--- config.mk ---
export PLATFORM = asap7
export DESIGN_NAME = alu_ctrl_pipe_flat
export DESIGN_NICKNAME = d
export VERILOG_FILES = /design/src/rtl/alu_ctrl_if.sv /design/src/rtl/alu_ctrl_pipe.sv /design/src/flat_wrapper.sv
export SDC_FILE = /design/constraint.sdc
export NUM_CORES = 1
export LEC_CHECK = 0
export ABC_AREA = 0
export BUFFER_PORTS_ARGS = -buffer_cell BUFx2_ASAP7_75t_R
export CAP_MARGIN = 20
export CORE_ASPECT_RATIO = 0.9
export CORE_MARGIN = 1
export CORE_UTILIZATION = 55
export CORNER = TC
export CTS_CLUSTER_SIZE = 10
export DETAILED_ROUTE_END_ITERATION = 12
export HOLD_SLACK_MARGIN = 15.0
export PLACE_DENSITY = 0.87
export SYNTH_ARGS = -nofsm -noshare
export SYNTH_HDL_FRONTEND = slang
export SYNTH_SLANG_ARGS = --single-unit
--- constraint.sdc ---
# times in ps, capacitances in fF
create_clock -name clk -period 310 [get_ports clk]
set_clock_uncertainty 10 [all_clocks]
set_input_delay 15.5 -clock clk [delete_from_list [all_inputs] [get_ports clk]]
set_output_delay 15.5 -clock clk [all_outputs]
set_load 1 [all_outputs]
--- src/rtl/alu_ctrl_if.sv ---
// Decode->Execute handshake bundle for the registered ALU control decoder.
// The master side is Decode (and flush control); the slave side is alu_ctrl_pipe.
interface alu_ctrl_if #(
  parameter int CTRL_W = 5
);
  logic              in_valid;
  logic              in_ready;
  logic [1:0]        ALUOp;
  logic [2:0]        funct3;
  logic [6:0]        funct7;
  logic              op5;
  logic              flush;
  logic              out_valid;
  logic              out_ready;
  logic [CTRL_W-1:0] ALUControl;
  logic [1:0]        DataType;
  logic              LoadUnsigned;
  logic              MdStart;
  logic              Illegal;

  modport master (
    output in_valid, ALUOp, funct3, funct7, op5, flush, out_ready,
    input  in_ready, out_valid, ALUControl, DataType, LoadUnsigned, MdStart, Illegal
  );

  modport slave (
    input  in_valid, ALUOp, funct3, funct7, op5, flush, out_ready,
    output in_ready, out_valid, ALUControl, DataType, LoadUnsigned, MdStart, Illegal
  );
endinterface

--- src/rtl/alu_ctrl_pipe.sv ---
// Registered RV32IM ALU/branch/load-store control decoder with a one-entry
// valid/ready output register and a fixed-latency stall for MUL/DIV ops.
module alu_ctrl_pipe #(
  parameter int CTRL_W  = 5,
  parameter int MUL_LAT = 2,
  parameter int DIV_LAT = 32
) (
  input logic     clk,
  input logic     rst_n,
  alu_ctrl_if.slave bus
);

  localparam int MAX_LAT = (MUL_LAT > DIV_LAT) ? MUL_LAT : DIV_LAT;
  localparam int CNT_W   = $clog2(MAX_LAT + 1);
  localparam logic [CNT_W-1:0] MUL_CNT = CNT_W'(MUL_LAT - 1);
  localparam logic [CNT_W-1:0] DIV_CNT = CNT_W'(DIV_LAT - 1);

  localparam logic [4:0] OP_ADD  = 5'd0;
  localparam logic [4:0] OP_SUB  = 5'd1;
  localparam logic [4:0] OP_AND  = 5'd2;
  localparam logic [4:0] OP_OR   = 5'd3;
  localparam logic [4:0] OP_SLL  = 5'd4;
  localparam logic [4:0] OP_SLT  = 5'd5;
  localparam logic [4:0] OP_SRL  = 5'd6;
  localparam logic [4:0] OP_SRA  = 5'd7;
  localparam logic [4:0] OP_XOR  = 5'd9;
  localparam logic [4:0] OP_SLTU = 5'd10;

  localparam logic [6:0] F7_BASE = 7'b0000000;
  localparam logic [6:0] F7_ALT  = 7'b0100000;
  localparam logic [6:0] F7_MEXT = 7'b0000001;

  typedef enum logic [1:0] {IDLE, WAIT, FULL} state_t;

  state_t            state_q;
  logic [CNT_W-1:0]  cnt_q;
  logic              out_valid_q;
  logic [CTRL_W-1:0] ctrl_q;
  logic [1:0]        dtype_q;
  logic              lu_q;
  logic              md_start_q;
  logic              ill_q;

  logic [4:0]        code_d;
  logic [1:0]        dtype_d;
  logic              lu_d;
  logic              ill_d;
  logic              md_d;
  logic [CNT_W-1:0]  start_cnt;
  logic              in_ready;
  logic              accept;

  function automatic logic [4:0] base_op(input logic [2:0] f3);
    case (f3)
      3'b000:  base_op = OP_ADD;
      3'b001:  base_op = OP_SLL;
      3'b010:  base_op = OP_SLT;
      3'b011:  base_op = OP_SLTU;
      3'b100:  base_op = OP_XOR;
      3'b101:  base_op = OP_SRL;
      3'b110:  base_op = OP_OR;
      default: base_op = OP_AND;
    endcase
  endfunction

  always_comb begin
    code_d  = OP_ADD;
    dtype_d = 2'b00;
    lu_d    = 1'b0;
    ill_d   = 1'b0;
    md_d    = 1'b0;
    case (bus.ALUOp)
      2'b00: begin
        lu_d = bus.funct3[2];
        case (bus.funct3[1:0])
          2'b00:   dtype_d = 2'b01;
          2'b01:   dtype_d = 2'b10;
          2'b10:   dtype_d = 2'b00;
          default: ill_d   = 1'b1;
        endcase
      end
      2'b01: begin
        case (bus.funct3)
          3'b000, 3'b001: code_d = OP_SUB;
          3'b100, 3'b101: code_d = OP_SLT;
          3'b110, 3'b111: code_d = OP_SLTU;
          default:        ill_d  = 1'b1;
        endcase
      end
      2'b10: begin
        if (bus.op5) begin
          if (bus.funct7 == F7_MEXT) begin
            code_d = {2'b10, bus.funct3};
            md_d   = 1'b1;
          end else if (bus.funct7 == F7_ALT) begin
            if (bus.funct3 == 3'b000)      code_d = OP_SUB;
            else if (bus.funct3 == 3'b101) code_d = OP_SRA;
            else                           ill_d  = 1'b1;
          end else if (bus.funct7 == F7_BASE) begin
            code_d = base_op(bus.funct3);
          end else begin
            ill_d = 1'b1;
          end
        end else begin
          // Immediate forms: funct7 is immediate data except for the shifts.
          case (bus.funct3)
            3'b001: begin
              if (bus.funct7 == F7_BASE) code_d = OP_SLL;
              else                       ill_d  = 1'b1;
            end
            3'b101: begin
              if (bus.funct7 == F7_BASE)     code_d = OP_SRL;
              else if (bus.funct7 == F7_ALT) code_d = OP_SRA;
              else                           ill_d  = 1'b1;
            end
            default: code_d = base_op(bus.funct3);
          endcase
        end
      end
      default: ill_d = 1'b1;
    endcase
    if (ill_d) begin
      code_d  = OP_ADD;
      dtype_d = 2'b00;
      lu_d    = 1'b0;
      md_d    = 1'b0;
    end
  end

  assign start_cnt = bus.funct3[2] ? DIV_CNT : MUL_CNT;
  assign in_ready  = !bus.flush && (state_q == IDLE || (state_q == FULL && bus.out_ready));
  assign accept    = bus.in_valid && in_ready;

  always_ff @(posedge clk or negedge rst_n) begin
    if (!rst_n) begin
      state_q     <= IDLE;
      cnt_q       <= '0;
      out_valid_q <= 1'b0;
      ctrl_q      <= '0;
      dtype_q     <= 2'b00;
      lu_q        <= 1'b0;
      md_start_q  <= 1'b0;
      ill_q       <= 1'b0;
    end else begin
      md_start_q <= 1'b0;
      if (bus.flush) begin
        state_q     <= IDLE;
        cnt_q       <= '0;
        out_valid_q <= 1'b0;
      end else if (accept) begin
        ctrl_q     <= CTRL_W'(code_d);
        dtype_q    <= dtype_d;
        lu_q       <= lu_d;
        ill_q      <= ill_d;
        md_start_q <= md_d;
        // A latency of 1 needs no countdown and completes like a base op.
        if (md_d && start_cnt != '0) begin
          state_q     <= WAIT;
          cnt_q       <= start_cnt;
          out_valid_q <= 1'b0;
        end else begin
          state_q     <= FULL;
          cnt_q       <= '0;
          out_valid_q <= 1'b1;
        end
      end else begin
        case (state_q)
          WAIT: begin
            cnt_q <= cnt_q - 1'b1;
            if (cnt_q == CNT_W'(1)) begin
              state_q     <= FULL;
              out_valid_q <= 1'b1;
            end
          end
          FULL: begin
            if (bus.out_ready) begin
              state_q     <= IDLE;
              out_valid_q <= 1'b0;
            end
          end
          default: ;
        endcase
      end
    end
  end

  assign bus.in_ready     = in_ready;
  assign bus.out_valid    = out_valid_q;
  assign bus.ALUControl   = ctrl_q;
  assign bus.DataType     = dtype_q;
  assign bus.LoadUnsigned = lu_q;
  assign bus.MdStart      = md_start_q;
  assign bus.Illegal      = ill_q;

endmodule

--- src/flat_wrapper.sv ---
// flat-port wrapper written by rule: the top's interface ports become plain ports
module alu_ctrl_pipe_flat 
#(
  parameter int CTRL_W  = 5,
  parameter int MUL_LAT = 2,
  parameter int DIV_LAT = 32
)
  (clk, rst_n, bus_in_valid, bus_ALUOp, bus_funct3, bus_funct7, bus_op5, bus_flush, bus_out_ready, bus_in_ready, bus_out_valid, bus_ALUControl, bus_DataType, bus_LoadUnsigned, bus_MdStart, bus_Illegal);
  alu_ctrl_if #(.CTRL_W(CTRL_W)) bus_i ();
  input logic clk;
  input logic rst_n;
  input wire logic [$bits(bus_i.in_valid)-1:0] bus_in_valid;
  input wire logic [$bits(bus_i.ALUOp)-1:0] bus_ALUOp;
  input wire logic [$bits(bus_i.funct3)-1:0] bus_funct3;
  input wire logic [$bits(bus_i.funct7)-1:0] bus_funct7;
  input wire logic [$bits(bus_i.op5)-1:0] bus_op5;
  input wire logic [$bits(bus_i.flush)-1:0] bus_flush;
  input wire logic [$bits(bus_i.out_ready)-1:0] bus_out_ready;
  output wire logic [$bits(bus_i.in_ready)-1:0] bus_in_ready;
  output wire logic [$bits(bus_i.out_valid)-1:0] bus_out_valid;
  output wire logic [$bits(bus_i.ALUControl)-1:0] bus_ALUControl;
  output wire logic [$bits(bus_i.DataType)-1:0] bus_DataType;
  output wire logic [$bits(bus_i.LoadUnsigned)-1:0] bus_LoadUnsigned;
  output wire logic [$bits(bus_i.MdStart)-1:0] bus_MdStart;
  output wire logic [$bits(bus_i.Illegal)-1:0] bus_Illegal;
  assign bus_i.in_valid = bus_in_valid;
  assign bus_i.ALUOp = bus_ALUOp;
  assign bus_i.funct3 = bus_funct3;
  assign bus_i.funct7 = bus_funct7;
  assign bus_i.op5 = bus_op5;
  assign bus_i.flush = bus_flush;
  assign bus_i.out_ready = bus_out_ready;
  assign bus_in_ready = bus_i.in_ready;
  assign bus_out_valid = bus_i.out_valid;
  assign bus_ALUControl = bus_i.ALUControl;
  assign bus_DataType = bus_i.DataType;
  assign bus_LoadUnsigned = bus_i.LoadUnsigned;
  assign bus_MdStart = bus_i.MdStart;
  assign bus_Illegal = bus_i.Illegal;
  alu_ctrl_pipe #(.CTRL_W(CTRL_W), .MUL_LAT(MUL_LAT), .DIV_LAT(DIV_LAT)) u_core (.clk(clk), .rst_n(rst_n), .bus(bus_i));
endmodule
; Word level (Yosys, flattened, before mapping)
; Index checks and enable logic that the tools add are counted.
[word_totals]
reg_bits = 19
in_bits = 18
out_inout_bits = 12
word_cells = 104
[op_classes]
addsub = 1
eq_ne = 18
mux = 55
n_bitwise = 1
n_reduce_logical = 21
[ops]
columns = operator, n
row1 = two-way mux 5 bit, 8
row2 = case mux 4 bit (7 select lines), 1
row3 = two-way mux 6 bit, 4
row4 = two-way mux 1 bit, 23
row5 = case mux 4 bit (5 select lines), 1
row6 = case mux 5 bit (2 select lines), 2
row7 = two-way mux 2 bit, 7
row8 = == test 3 bit (second input constant), 4
row9 = case mux 4 bit (3 select lines), 1
row10 = two-way mux 3 bit, 3
row11 = case mux 2 bit (2 select lines), 2
row12 = == test 7 x 1 -> 1 bit (second input constant), 1
row13 = == test 7 x 6 -> 1 bit (second input constant), 1
row14 = logical NOT 7 bit, 1
row15 = == test 2 x 1 -> 1 bit (second input constant), 3
row16 = == test 2 bit (second input constant), 3
row17 = == test 3 x 2 -> 1 bit (second input constant), 2
row18 = == test 6 x 1 -> 1 bit (second input constant), 1
row19 = logical NOT 2 bit, 3
row20 = nonzero test 6 bit, 1
row21 = OR reduction 2 bit, 3
row22 = OR reduction 6 bit, 1
row23 = subtractor 6 x 1 -> 6 bit (second input constant), 1
row24 = logical AND 1 bit, 4
row25 = other kinds (14), 15

; Longest topological paths before layout
; Gate-level depths: netlist (run 1).
[depth]
ltp_word = 12
depth_mapped = 6
mapped_depth_nobuf = 5

; Least setup slack after synthesis (run 1)
; No wires, ideal clock.
[synth_timing]
path_type = register to register
from = reg u_core.state_q[0]
to = reg u_core.state_q[0]
setup_time_ps = 28.4
arrival_time_ps = 225.5
t_required_ps = 271.6
slack_ps = 46.1
path_stages_with_launch = 7
n_path_buf = 1
period_less_slack_ps = 263.9
path_cell_list = DFFASRHQNx1 -> OA211x2 -> BUFx2 -> NOR2x1 -> INVx1 -> AO21x1 -> OAI21x1
[synth_via]
elab_chain_len = 7
word_cells_on_any_way = 14
classes_between = eq/ne: 4 / mux: 3 / reduce/logical: 7
[synth_rtl]
columns = item, line
row1 = "start, declared", alu_ctrl_pipe.sv:35  ; state_t state_q;
row2 = "start signal, assigned", alu_ctrl_pipe.sv:136  ; state_q <= IDLE;
row3 = "start signal, assigned", alu_ctrl_pipe.sv:147  ; state_q <= IDLE;
row4 = "start signal, assigned", alu_ctrl_pipe.sv:158  ; state_q <= WAIT;
row5 = == test 2 bit, "alu_ctrl_pipe.sv:131, alu_ctrl_pipe.sv:167"
row6 = logical AND 1 bit, alu_ctrl_pipe.sv:131  ; assign in_ready = !bus.flush && (state_q == IDLE || (state_q == FULL && bus.out_ready));
row7 = logical OR 1 bit, alu_ctrl_pipe.sv:131
row8 = logical AND 1 bit, alu_ctrl_pipe.sv:131
row9 = logical AND 1 bit, alu_ctrl_pipe.sv:132  ; assign accept = bus.in_valid && in_ready;
row10 = != test 4 x 2 -> 1 bit (no line) (tied with other cells), n/a
row11 = AND reduction 3 bit (no line) or two-way mux 2 bit (tied branches), n/a
; Parallel ways exist; a longest one is shown, timed or not.
; A chain may end at the register's enable or synchronous reset.

; Final worst setup path (run 1)
[layout_timing]
from = reg u_core.state_q[1]
to = reg u_core.dtype_q[0] (netlist: u_core.bus.DataType[0])
[layout_via]
elab_chain_len = 6
word_cells_on_any_way = 7
classes_between = eq/ne: 1 / reduce/logical: 6
[layout_rtl]
columns = item, line
row1 = == test 2 bit, alu_ctrl_pipe.sv:131
row2 = logical AND 1 bit, alu_ctrl_pipe.sv:131
row3 = logical OR 1 bit (*), alu_ctrl_pipe.sv:131
row4 = logical AND 1 bit (*), alu_ctrl_pipe.sv:131
row5 = logical AND 1 bit (*), alu_ctrl_pipe.sv:132
row6 = AND reduction 2 bit (no line) (*), n/a
row7 = "end signal, assigned", alu_ctrl_pipe.sv:152  ; dtype_q <= dtype_d;
row8 = "end, declared", alu_ctrl_pipe.sv:39  ; logic [1:0] dtype_q;
; Mark *: on every way between the ends. The rest lies on a longest branch, timed or not.

==> impl_metrics.ini, run 1 <==
[setup_path]
crit_chain = OA211x2 > NAND2x1 > OR5x1 > BUFx2 > OAI21x1 > BUFx2
cpMostUsedCell = BUFx2
critPathKind = register to register
cp-end-kind = register
critPathMaxFanout = 11
worst_path_max_delay_cell = DFFASRHQNx1
arrival_ps = 307
worstPathRequired_ps = 330
slowest_delay_ps = 75
start_kind = register

[synthesis]
synth.most_common_cell = INVx1
netlist_area_um2 = 19.19
synth_area_leaders = DFFASRHQNx1 36%, AO21x1 7.3%, AND2x2 5.0%
yosysSeqAreaShare_pct = 35.56
synth-seq-cells = 18
synth_ff_type = DFFASRHQNx1
syn_avg_cell_area_um2 = 0.1271
yosysTopAreaCell = DFFASRHQNx1
synth.top_cell.area_share_pct = 35.56
async_flop_share_pct = 100.0
ys_warn_count = 1
netlist_top_cells_count = 21 x INVx1, 18 x DFFASRHQNx1, 16 x AO21x1
postSynthCellCount = 151
synth.distinct_cells = 29

[cells_and_area]
diodes = 0
area_growth_pct = 26.75
fillers = 178
drive_above_1_share_pct = 35.55
regArea_um2 = 6.823
num-nets-final = 230
multiInputGateArea_um2 = 10.95
finalInstanceArea_um2 = 24.32

[clocking]
ctsRootBufferMaster = BUFx2
cts_hold_buf = 16
cts_made_buffers = 3
cts.sinks = 18
clk_latency_ps = 44
cts_htree_levels = 1
cts_tree = built
post-cts-setup-buffer-count = 0
post_cts_resize_count = 0
clockBufferDepth = 2
cts.clk_slew.worst_paths_ps = 30

[grt]
m2_usage_pct = 17.74
grt_pass1_wl_um = 654
grtUsagem3_pct = 16.56
grt_usage_pct = 8.061
grt_pass1_vias = 1530
grtUsagem4_pct = 2.265
grt_overflow = 0
grt_busiest_layer = M2
grt_max_degree = 19

[route]
ant_nets = 0
route.vias.total = 1641
viasPerCell = 6.538
routed_wl_um = 389
first_pass_iters = 3
wl_per_cell_um = 1.550
drt_iter0_markers = 38
drc_errors = 0

[pwr]
p_per_area_mw_per_mm2 = 6506
vdd_drop_max_v = 0.002234
total_power_w = 0.0001582
p_leak_nw = 16.60

[floorplan]
die_y_um = 7.603
core_area_um2 = 33.24
initial_core_util_pct = 57.72
num_io_pins = 30
die_area_um2 = 62.53
rows = 20
die_w_um = 8.225

[timing]
report.final.slew_viol_count = 0
setup_viol = 0
hold_violations = 0
layout_min_cycle_time_ps = 287.3
min_period_over_period_pct = 92.67
fmax_mhz = 3481
setup_slack_ps = 22.73
rsz0062_at_grt = false
slew-limit-headroom_pct = 71.91
setup_tns_ps = 0
tightest_slew_ps = 89.88

[placement]
io_buffers = 29
dp_hpwl_um = 300
dpl-instance-area_um2 = 22.76
gp_congestion = 0.5189
pre_cts_slack_ps = 48.43

[flow_run]
drv_cap = 0

[status]
status = completed

[min_path]
min_path_type = primary input to register
[cell families after synthesis]
group,count (synthesis),share of synthesized area [%]
simple gates,58,29.64
compound gates,44,25.08
buf+inv,27,7.143
flops,18,35.56
xor+xnor,2,1.672
fa+ha+maj,1,0.6839
other cells,1,0.2280
[cell type report]
class | instances | share of cell area, %
tie cells | 18 | 3.237
inverters | 21 | 3.777
flip-flops and latches | 18 | 28.06
multi-input cells | 105 | 45.02
repair buffers | 45 | 13.49
well taps | 40 | 4.796
clock buffers | 4 | 1.619
[layer usage]
metal | part of all wire (%) | wire length (um)
M5 | 4.9 | 19
M6 | 0 | 0
M3 | 49 | 190
M7 | 0 | 0
M2 | 36 | 139
M4 | 10 | 40
[state kept, by name (all words and copies together), names as in the netlist]
name and cells:
u_core.cnt_q 6, u_core.bus.ALUControl 5, u_core.bus.DataType 2, u_core.state_q 2
u_core.bus.Illegal 1, u_core.bus.LoadUnsigned 1, u_core.bus.MdStart 1
[report_power, final]
group	internal [W]	total (W)	leakage (nW)	switching, W
clock	0.0000208	0.0000419	0.443	0.0000211
sequential	0.0000548	0.0000604	2.82	0.00000556
combinational	0.0000267	0.0000560	13.3	0.0000293
[critical path, delay by kind of cell (launching register included)]
kind	cells	cell delay, ps
simple gates	2	92
flops	1	75
compound gates	2	52
buf+inv	2	42
[placed cells by master (no fill, tap or decap)]
cell	instances
OA21x2	3
NOR3x1	4
AO22x2	1
AO32x1	2
NAND2x1	6
DFFASRHQNx1	18
OR4x1	1
AO21x1	16
AOI21x1	3
TIEHIx1	18
NOR2x1	6
INVx1	21
OR3x1	8
MAJx2	1
NAND3x1	1
AO221x1	1
AO32x2	1
OR5x1	4
BUFx8	1
AND5x1	2
XNOR2x2	2
AOI22x1	2
AND4x1	4
BUFx2	48
OAI21x1	8
AND2x2	11
AND3x1	11
OA22x2	2
OA211x2	5
[worst paths after layout]
kind	slack [ps]	to	startpoint	cells past startpoint
worst max-delay path	23	u_core.bus.DataType[0]$_DFFE_PN0P_	u_core.state_q[1]$_DFFE_PN0P_	6
worst min-delay path	17	u_core.bus.ALUControl[1]$_DFFE_PN0P_	bus_funct3[1]	3
worst max register to register	23	u_core.bus.DataType[0]$_DFFE_PN0P_	u_core.state_q[1]$_DFFE_PN0P_	6
worst min register to register	48	u_core.bus.Illegal$_DFFE_PN0P_	u_core.bus.Illegal$_DFFE_PN0P_	1
max in group asynchronous	237	u_core.bus.ALUControl[1]$_DFFE_PN0P_	rst_n	5
min in group asynchronous	28	u_core.bus.ALUControl[0]$_DFFE_PN0P_	rst_n	5
[metrics by stage]
step | util (%) | instances | hold slack [ps]
global placement | 68.46 | 231 | 17.55
detailed placement | 68.46 | 231 | 18.94
finish | 73.16 | 251 | 17.42
CTS | 73.16 | 251 | 16.15
global route | 73.16 | 251 | 16.73
floorplan | - | 168 | -15.66
Power figures use the tool's default switching activity.
==> run 2, diff against run 1 <==
--- a/config.mk
+++ b/config.mk
@@ -10,3 +10,2 @@
 export CAP_MARGIN = 20
-export CORE_ASPECT_RATIO = 0.9
 export CORE_MARGIN = 1
--- a/constraint.sdc
+++ b/constraint.sdc
@@ -5,2 +5,2 @@
 set_output_delay 15.5 -clock clk [all_outputs]
-set_load 1 [all_outputs]
+set_load 5 [all_outputs]
==> impl_metrics.ini, run 2 (synthesized netlist as in run 1, its figures left out) <==
[setup_path]
arrival_ps = 310
cp-end-kind = register
critPathKind = register to register
start_kind = register
cpLargestDelayFamily = simple AND/OR/NAND/NOR gates
cpMostUsedCell = BUFx2
slowest_delay_ps = 76
path_buf_inv = 2
crit_chain = OA211x2 > NAND2x1 > OR5x1 > BUFx2 > OAI21x1 > BUFx2
reg2reg_from = u_core.state_q[1]$_DFFE_PN0P_
worst_path_max_delay_cell = DFFASRHQNx1
critPathLaunch = u_core.state_q[1]$_DFFE_PN0P_
critPathMaxFanout = 11
worstPathRequired_ps = 329

[cells_and_area]
finalInstanceArea_um2 = 24.13
diodes = 0
num-nets-final = 229
stdcell_count = 251
final_cell_mix = 47 x BUFx2, 21 x INVx1, 18 x DFFASRHQNx1, 18 x TIEHIx1, 16 x AO21x1
largest_reg_flops = 6
drive_above_1_share_pct = 34.93
area_growth_pct = 25.76
max_flop_register = u_core.cnt_q
final_common_cell = BUFx2

[grt]
grt_usage_pct = 8.072
grt_max_degree = 19
grt_pass1_vias = 1551
grt_overflow = 0
grt_pass1_wl_um = 655

[clocking]
cts_tree = built
cts.sinks = 18
ctsRootBufferMaster = BUFx2
clk_latency_ps = 44
post_cts_resize_count = 0
clockBufferDepth = 2
cts.clk_slew.worst_paths_ps = 29
cts_made_buffers = 3
post-cts-setup-buffer-count = 0
cts_htree_levels = 1

[timing]
tightest_slew_ps = 89.05
fmax_mhz = 3433
rsz0062_at_grt = false
layout_min_cycle_time_ps = 291.3
setup_tns_ps = 0
hold_violations = 0
min_period_over_period_pct = 93.96
setup_viol = 0
report.final.slew_viol_count = 0
timing.hold.ws_ps = 19.63
slew-limit-headroom_pct = 72.17

[route]
drt_iter0_markers = 56
ant_nets = 0
viasPerCell = 6.578
route.vias.total = 1651
first_pass_iters = 4
routed_wl_um = 384
drc_errors = 0
wl_per_cell_um = 1.530

[floorplan]
rows = 21
die_w_um = 7.906
num_io_pins = 30
die_y_um = 7.906
die_area_um2 = 62.50
initial_core_util_pct = 58.02
core_area_um2 = 33.07

[pwr]
p_switching_w = 0.00006221
sw_frac_of_total_pct = 40.42
vdd_drop_max_v = 0.004072
p_per_area_mw_per_mm2 = 6379
p_comb_share_pct = 41.6
p_leak_nw = 16.29
internal-power_w = 0.00009171
p_seq_share_pct = 39.1
clockPowerShare_pct = 19.3

[placement]
dp_cells = 233
dpl-instance-area_um2 = 22.82
gp_congestion = 0.5146
io_buffers = 29
dp_hpwl_um = 309.2

[status]
status = completed

[min_path]
hold_start = bus_op5
min_path_type = primary input to register

[flow_run]
drv_cap = 0
## run 2: final cells by class
| cell class | count | area (um2) |
|---|---|---|
| multi-input combinational | 105 | 10.95 |
| sequential | 18 | 6.823 |
| inverter | 21 | 0.9185 |
| tie | 18 | 0.7873 |
| fill | 182 | 8.938 |
| clock buffer | 3 | 0.2187 |
| timing repair buffer | 44 | 3.208 |
| tap | 42 | 1.225 |
## run 2: path summary, 6_finish.rpt
path | endpoint | slack [ps] | depth (start not counted)
max | u_core.bus.DataType[0]$_DFFE_PN0P_ | 19 | 6
min | u_core.bus.ALUControl[0]$_DFFE_PN0P_ | 20 | 4
max reg2reg | u_core.bus.DataType[0]$_DFFE_PN0P_ | 19 | 6
min reg2reg | u_core.bus.Illegal$_DFFE_PN0P_ | 48 | 1
max in group asynchronous | u_core.bus.Illegal$_DFFE_PN0P_ | 240 | 5
min in group asynchronous | u_core.cnt_q[5]$_DFFE_PN0P_ | 26 | 5
## run 2: worst reg2reg max path: cells and delay by family (launching register included)
family	cells	stage delay (ps)
and+or+nand+nor	2	94
DFF	1	76
AOI/OAI and AO/OA	2	53
buffers and inverters	2	43
## run 2: layer usage
layer / wire length, um / global-route usage [%] / vias to the layer above
M1: - / - / 638
M2: 136 / 18.02 / 907
M3: 196 / 16.60 / 96
M4: 41 / 3.030 / 10
M5: 9 / 1.786 / 0
M6: 0 / 0 / 0
M7: 0 / 0 / -
## run 2: stage by stage
step,utilization (%),worst slack [ps],power [W]
finish,72.97,18.73,0.0001539
global route,72.97,11.53,0.0001593
CTS,72.75,21.52,0.0001541
detailed placement,69.00,44.71,0.0001224
global placement,69.00,51.55,0.0001216
floorplan,-,46.09,0.0001071
## run 2: repair_timing
action	4_1_cts	5_1_grt
endpoints found under the setup margin	0	0
hold buffers	14	1
hold endpoints to repair	25	1
## run 2: power groups by stage
stage	sequential [W]	combinational [W]	clock [W]
global route	0.0000607	0.0000667	0.0000319
global placement	0.0000616	0.0000600	0
CTS	0.0000602	0.0000637	0.0000302
finish	0.0000602	0.0000640	0.0000297
detailed placement	0.0000617	0.0000607	0
floorplan	0.0000610	0.0000460	0
==> run 3, diff against run 2 <==
- CELL_PAD_IN_SITES_DETAIL_PLACEMENT: default -> 0
- CELL_PAD_IN_SITES_GLOBAL_PLACEMENT: default -> 1
- CORE_UTILIZATION: 55 -> 43
==> impl_metrics.ini, run 3 (synthesized netlist as in run 1, its figures left out) <==
[status]
status = completed

[clocking]
post-cts-setup-buffer-count = 0
cts_htree_levels = 1
cts.sinks = 18
cts_hold_buf = 17
ctsRootBufferMaster = BUFx2
cts_tree = built
cts_made_buffers = 3
clk_latency_ps = 46
cts.clk_slew.worst_paths_ps = 29
clockBufferDepth = 2
post_cts_resize_count = 0

[cells_and_area]
area_growth_pct = 28.35
finalInstanceArea_um2 = 24.63
num-nets-final = 231
utilization_pct = 57.22
drive_above_1_share_pct = 35.85
stdcell_count = 260
final_cell_mix = 49 x BUFx2, 21 x INVx1, 18 x DFFASRHQNx1, 18 x TIEHIx1, 16 x AO21x1
final_common_cell = BUFx2
max_flop_register = u_core.cnt_q
largest_reg_flops = 6
diodes = 0

[route]
wl_per_cell_um = 1.527
drt_iter0_markers = 52
ant_nets = 0
drc_errors = 0
routed_wl_um = 397
viasPerCell = 6.169
first_pass_iters = 3
route.vias.total = 1604

[setup_path]
worst_path_max_delay_cell = DFFASRHQNx1
slowest_delay_ps = 77
critPathMaxFanout = 11
reg2reg_from = u_core.state_q[1]$_DFFE_PN0P_
reg2reg_depth = 6
critPathKind = register to register
cpLargestDelayFamily = simple AND/OR/NAND/NOR gates
path_buf_inv = 2
arrival_ps = 308
cp-end-kind = register
critPathLaunch = u_core.state_q[1]$_DFFE_PN0P_
crit_cells = 6
crit_chain = OA211x2 > NAND2x1 > OR5x1 > BUFx2 > OAI21x1 > BUFx2
timing.rr.end = u_core.bus.DataType[0]$_DFFE_PN0P_
worstPathRequired_ps = 330
r2r_slack_ps = 22
crit_end = u_core.bus.DataType[0]$_DFFE_PN0P_
cpMostUsedCell = BUFx2
start_kind = register

[floorplan]
num_io_pins = 30
die_y_um = 8.679
die_area_um2 = 75.33
die_w_um = 8.679
rows = 24
core_area_um2 = 43.04
initial_core_util_pct = 44.58

[timing]
setup_tns_ps = 0
report.final.slew_viol_count = 0
setup_viol = 0
slew-limit-headroom_pct = 73.12
fmax_mhz = 3475
min_period_over_period_pct = 92.83
hold_violations = 0
layout_min_cycle_time_ps = 287.8
tightest_slew_ps = 86.02
rsz0062_at_grt = false

[grt]
grt_usage_pct = 6.937
grt_max_degree = 19
grt_pass1_vias = 1588
grt_overflow = 0
grt_pass1_wl_um = 691

[placement]
gp_congestion = 0.5345
dp_hpwl_um = 313.2
dpl-instance-area_um2 = 22.99
io_buffers = 29
dp_cells = 239

[flow_run]
drv_cap = 0

[min_path]
min_path_type = primary input to register

[pwr]
p_per_area_mw_per_mm2 = 6747
p_leak_nw = 16.66
vdd_drop_max_v = 0.001836
## run 3: through the flow
| step | hold slack (ps) | setup slack (ps) | power, W |
|---|---|---|---|
| 2_1_floorplan | -15.66 | 46.09 | 0.0001071 |
| 3_3_place_gp | 17.73 | 52.33 | 0.0001220 |
| 3_5_place_dp | 18.46 | 48.27 | 0.0001226 |
| 4_1_cts | 17.36 | 23.90 | 0.0001666 |
| 5_1_grt | 17.52 | 15.13 | 0.0001724 |
| 6_report | 19.30 | 22.23 | 0.0001661 |
## run 3: where the power goes
part	internal, W	switching (W)	leakage (nW)	total [W]
combinational	0.0000270	0.0000373	13.4	0.0000644
clock	0.0000208	0.0000209	0.443	0.0000417
sequential	0.0000548	0.00000527	2.82	0.0000601
## run 3: worst min path at each step
stage                       start                                   end  cells past startpoint
detailed placement          rst_n           u_core.cnt_q[3]$_DFFE_PN0P_                      1
floorplan                   rst_n  u_core.bus.ALUControl[0]$_DFFE_PN0P_                      0
global route        bus_funct3[1]  u_core.bus.ALUControl[1]$_DFFE_PN0P_                      3
finish              bus_funct3[1]  u_core.bus.ALUControl[1]$_DFFE_PN0P_                      3
CTS                 bus_funct3[1]  u_core.bus.ALUControl[1]$_DFFE_PN0P_                      3
global placement            rst_n           u_core.cnt_q[3]$_DFFE_PN0P_                      1
## run 3: per-layer routing
| metal | GRT usage [%] | wire, um | vias up |
|---|---|---|---|
| M1 | - | - | 643 |
| M2 | 14.82 | 137 | 848 |
| M3 | 14.39 | 209 | 98 |
| M4 | 1.729 | 35 | 15 |
| M5 | 2.771 | 15 | 0 |
| M6 | 0 | 0 | 0 |
| M7 | 0 | 0 | - |
## run 3: final cells by class
cell class / instances / area, um2
Clock buffer: 4 / 0.3937
Sequential cell: 18 / 6.823
Tie cell: 18 / 0.7873
Multi-Input combinational cell: 105 / 10.95
Tap cell: 48 / 1.400
Fill cell: 256 / 18.41
Timing Repair Buffer: 46 / 3.353
Inverter: 21 / 0.9185
## run 3: tightest hold or removal path: cells and delay by family
| family | cells | cell delay (ps) |
|---|---|---|
| AOI/OAI and AO/OA | 2 | 50 |
| buffers and inverters | 1 | 26 |
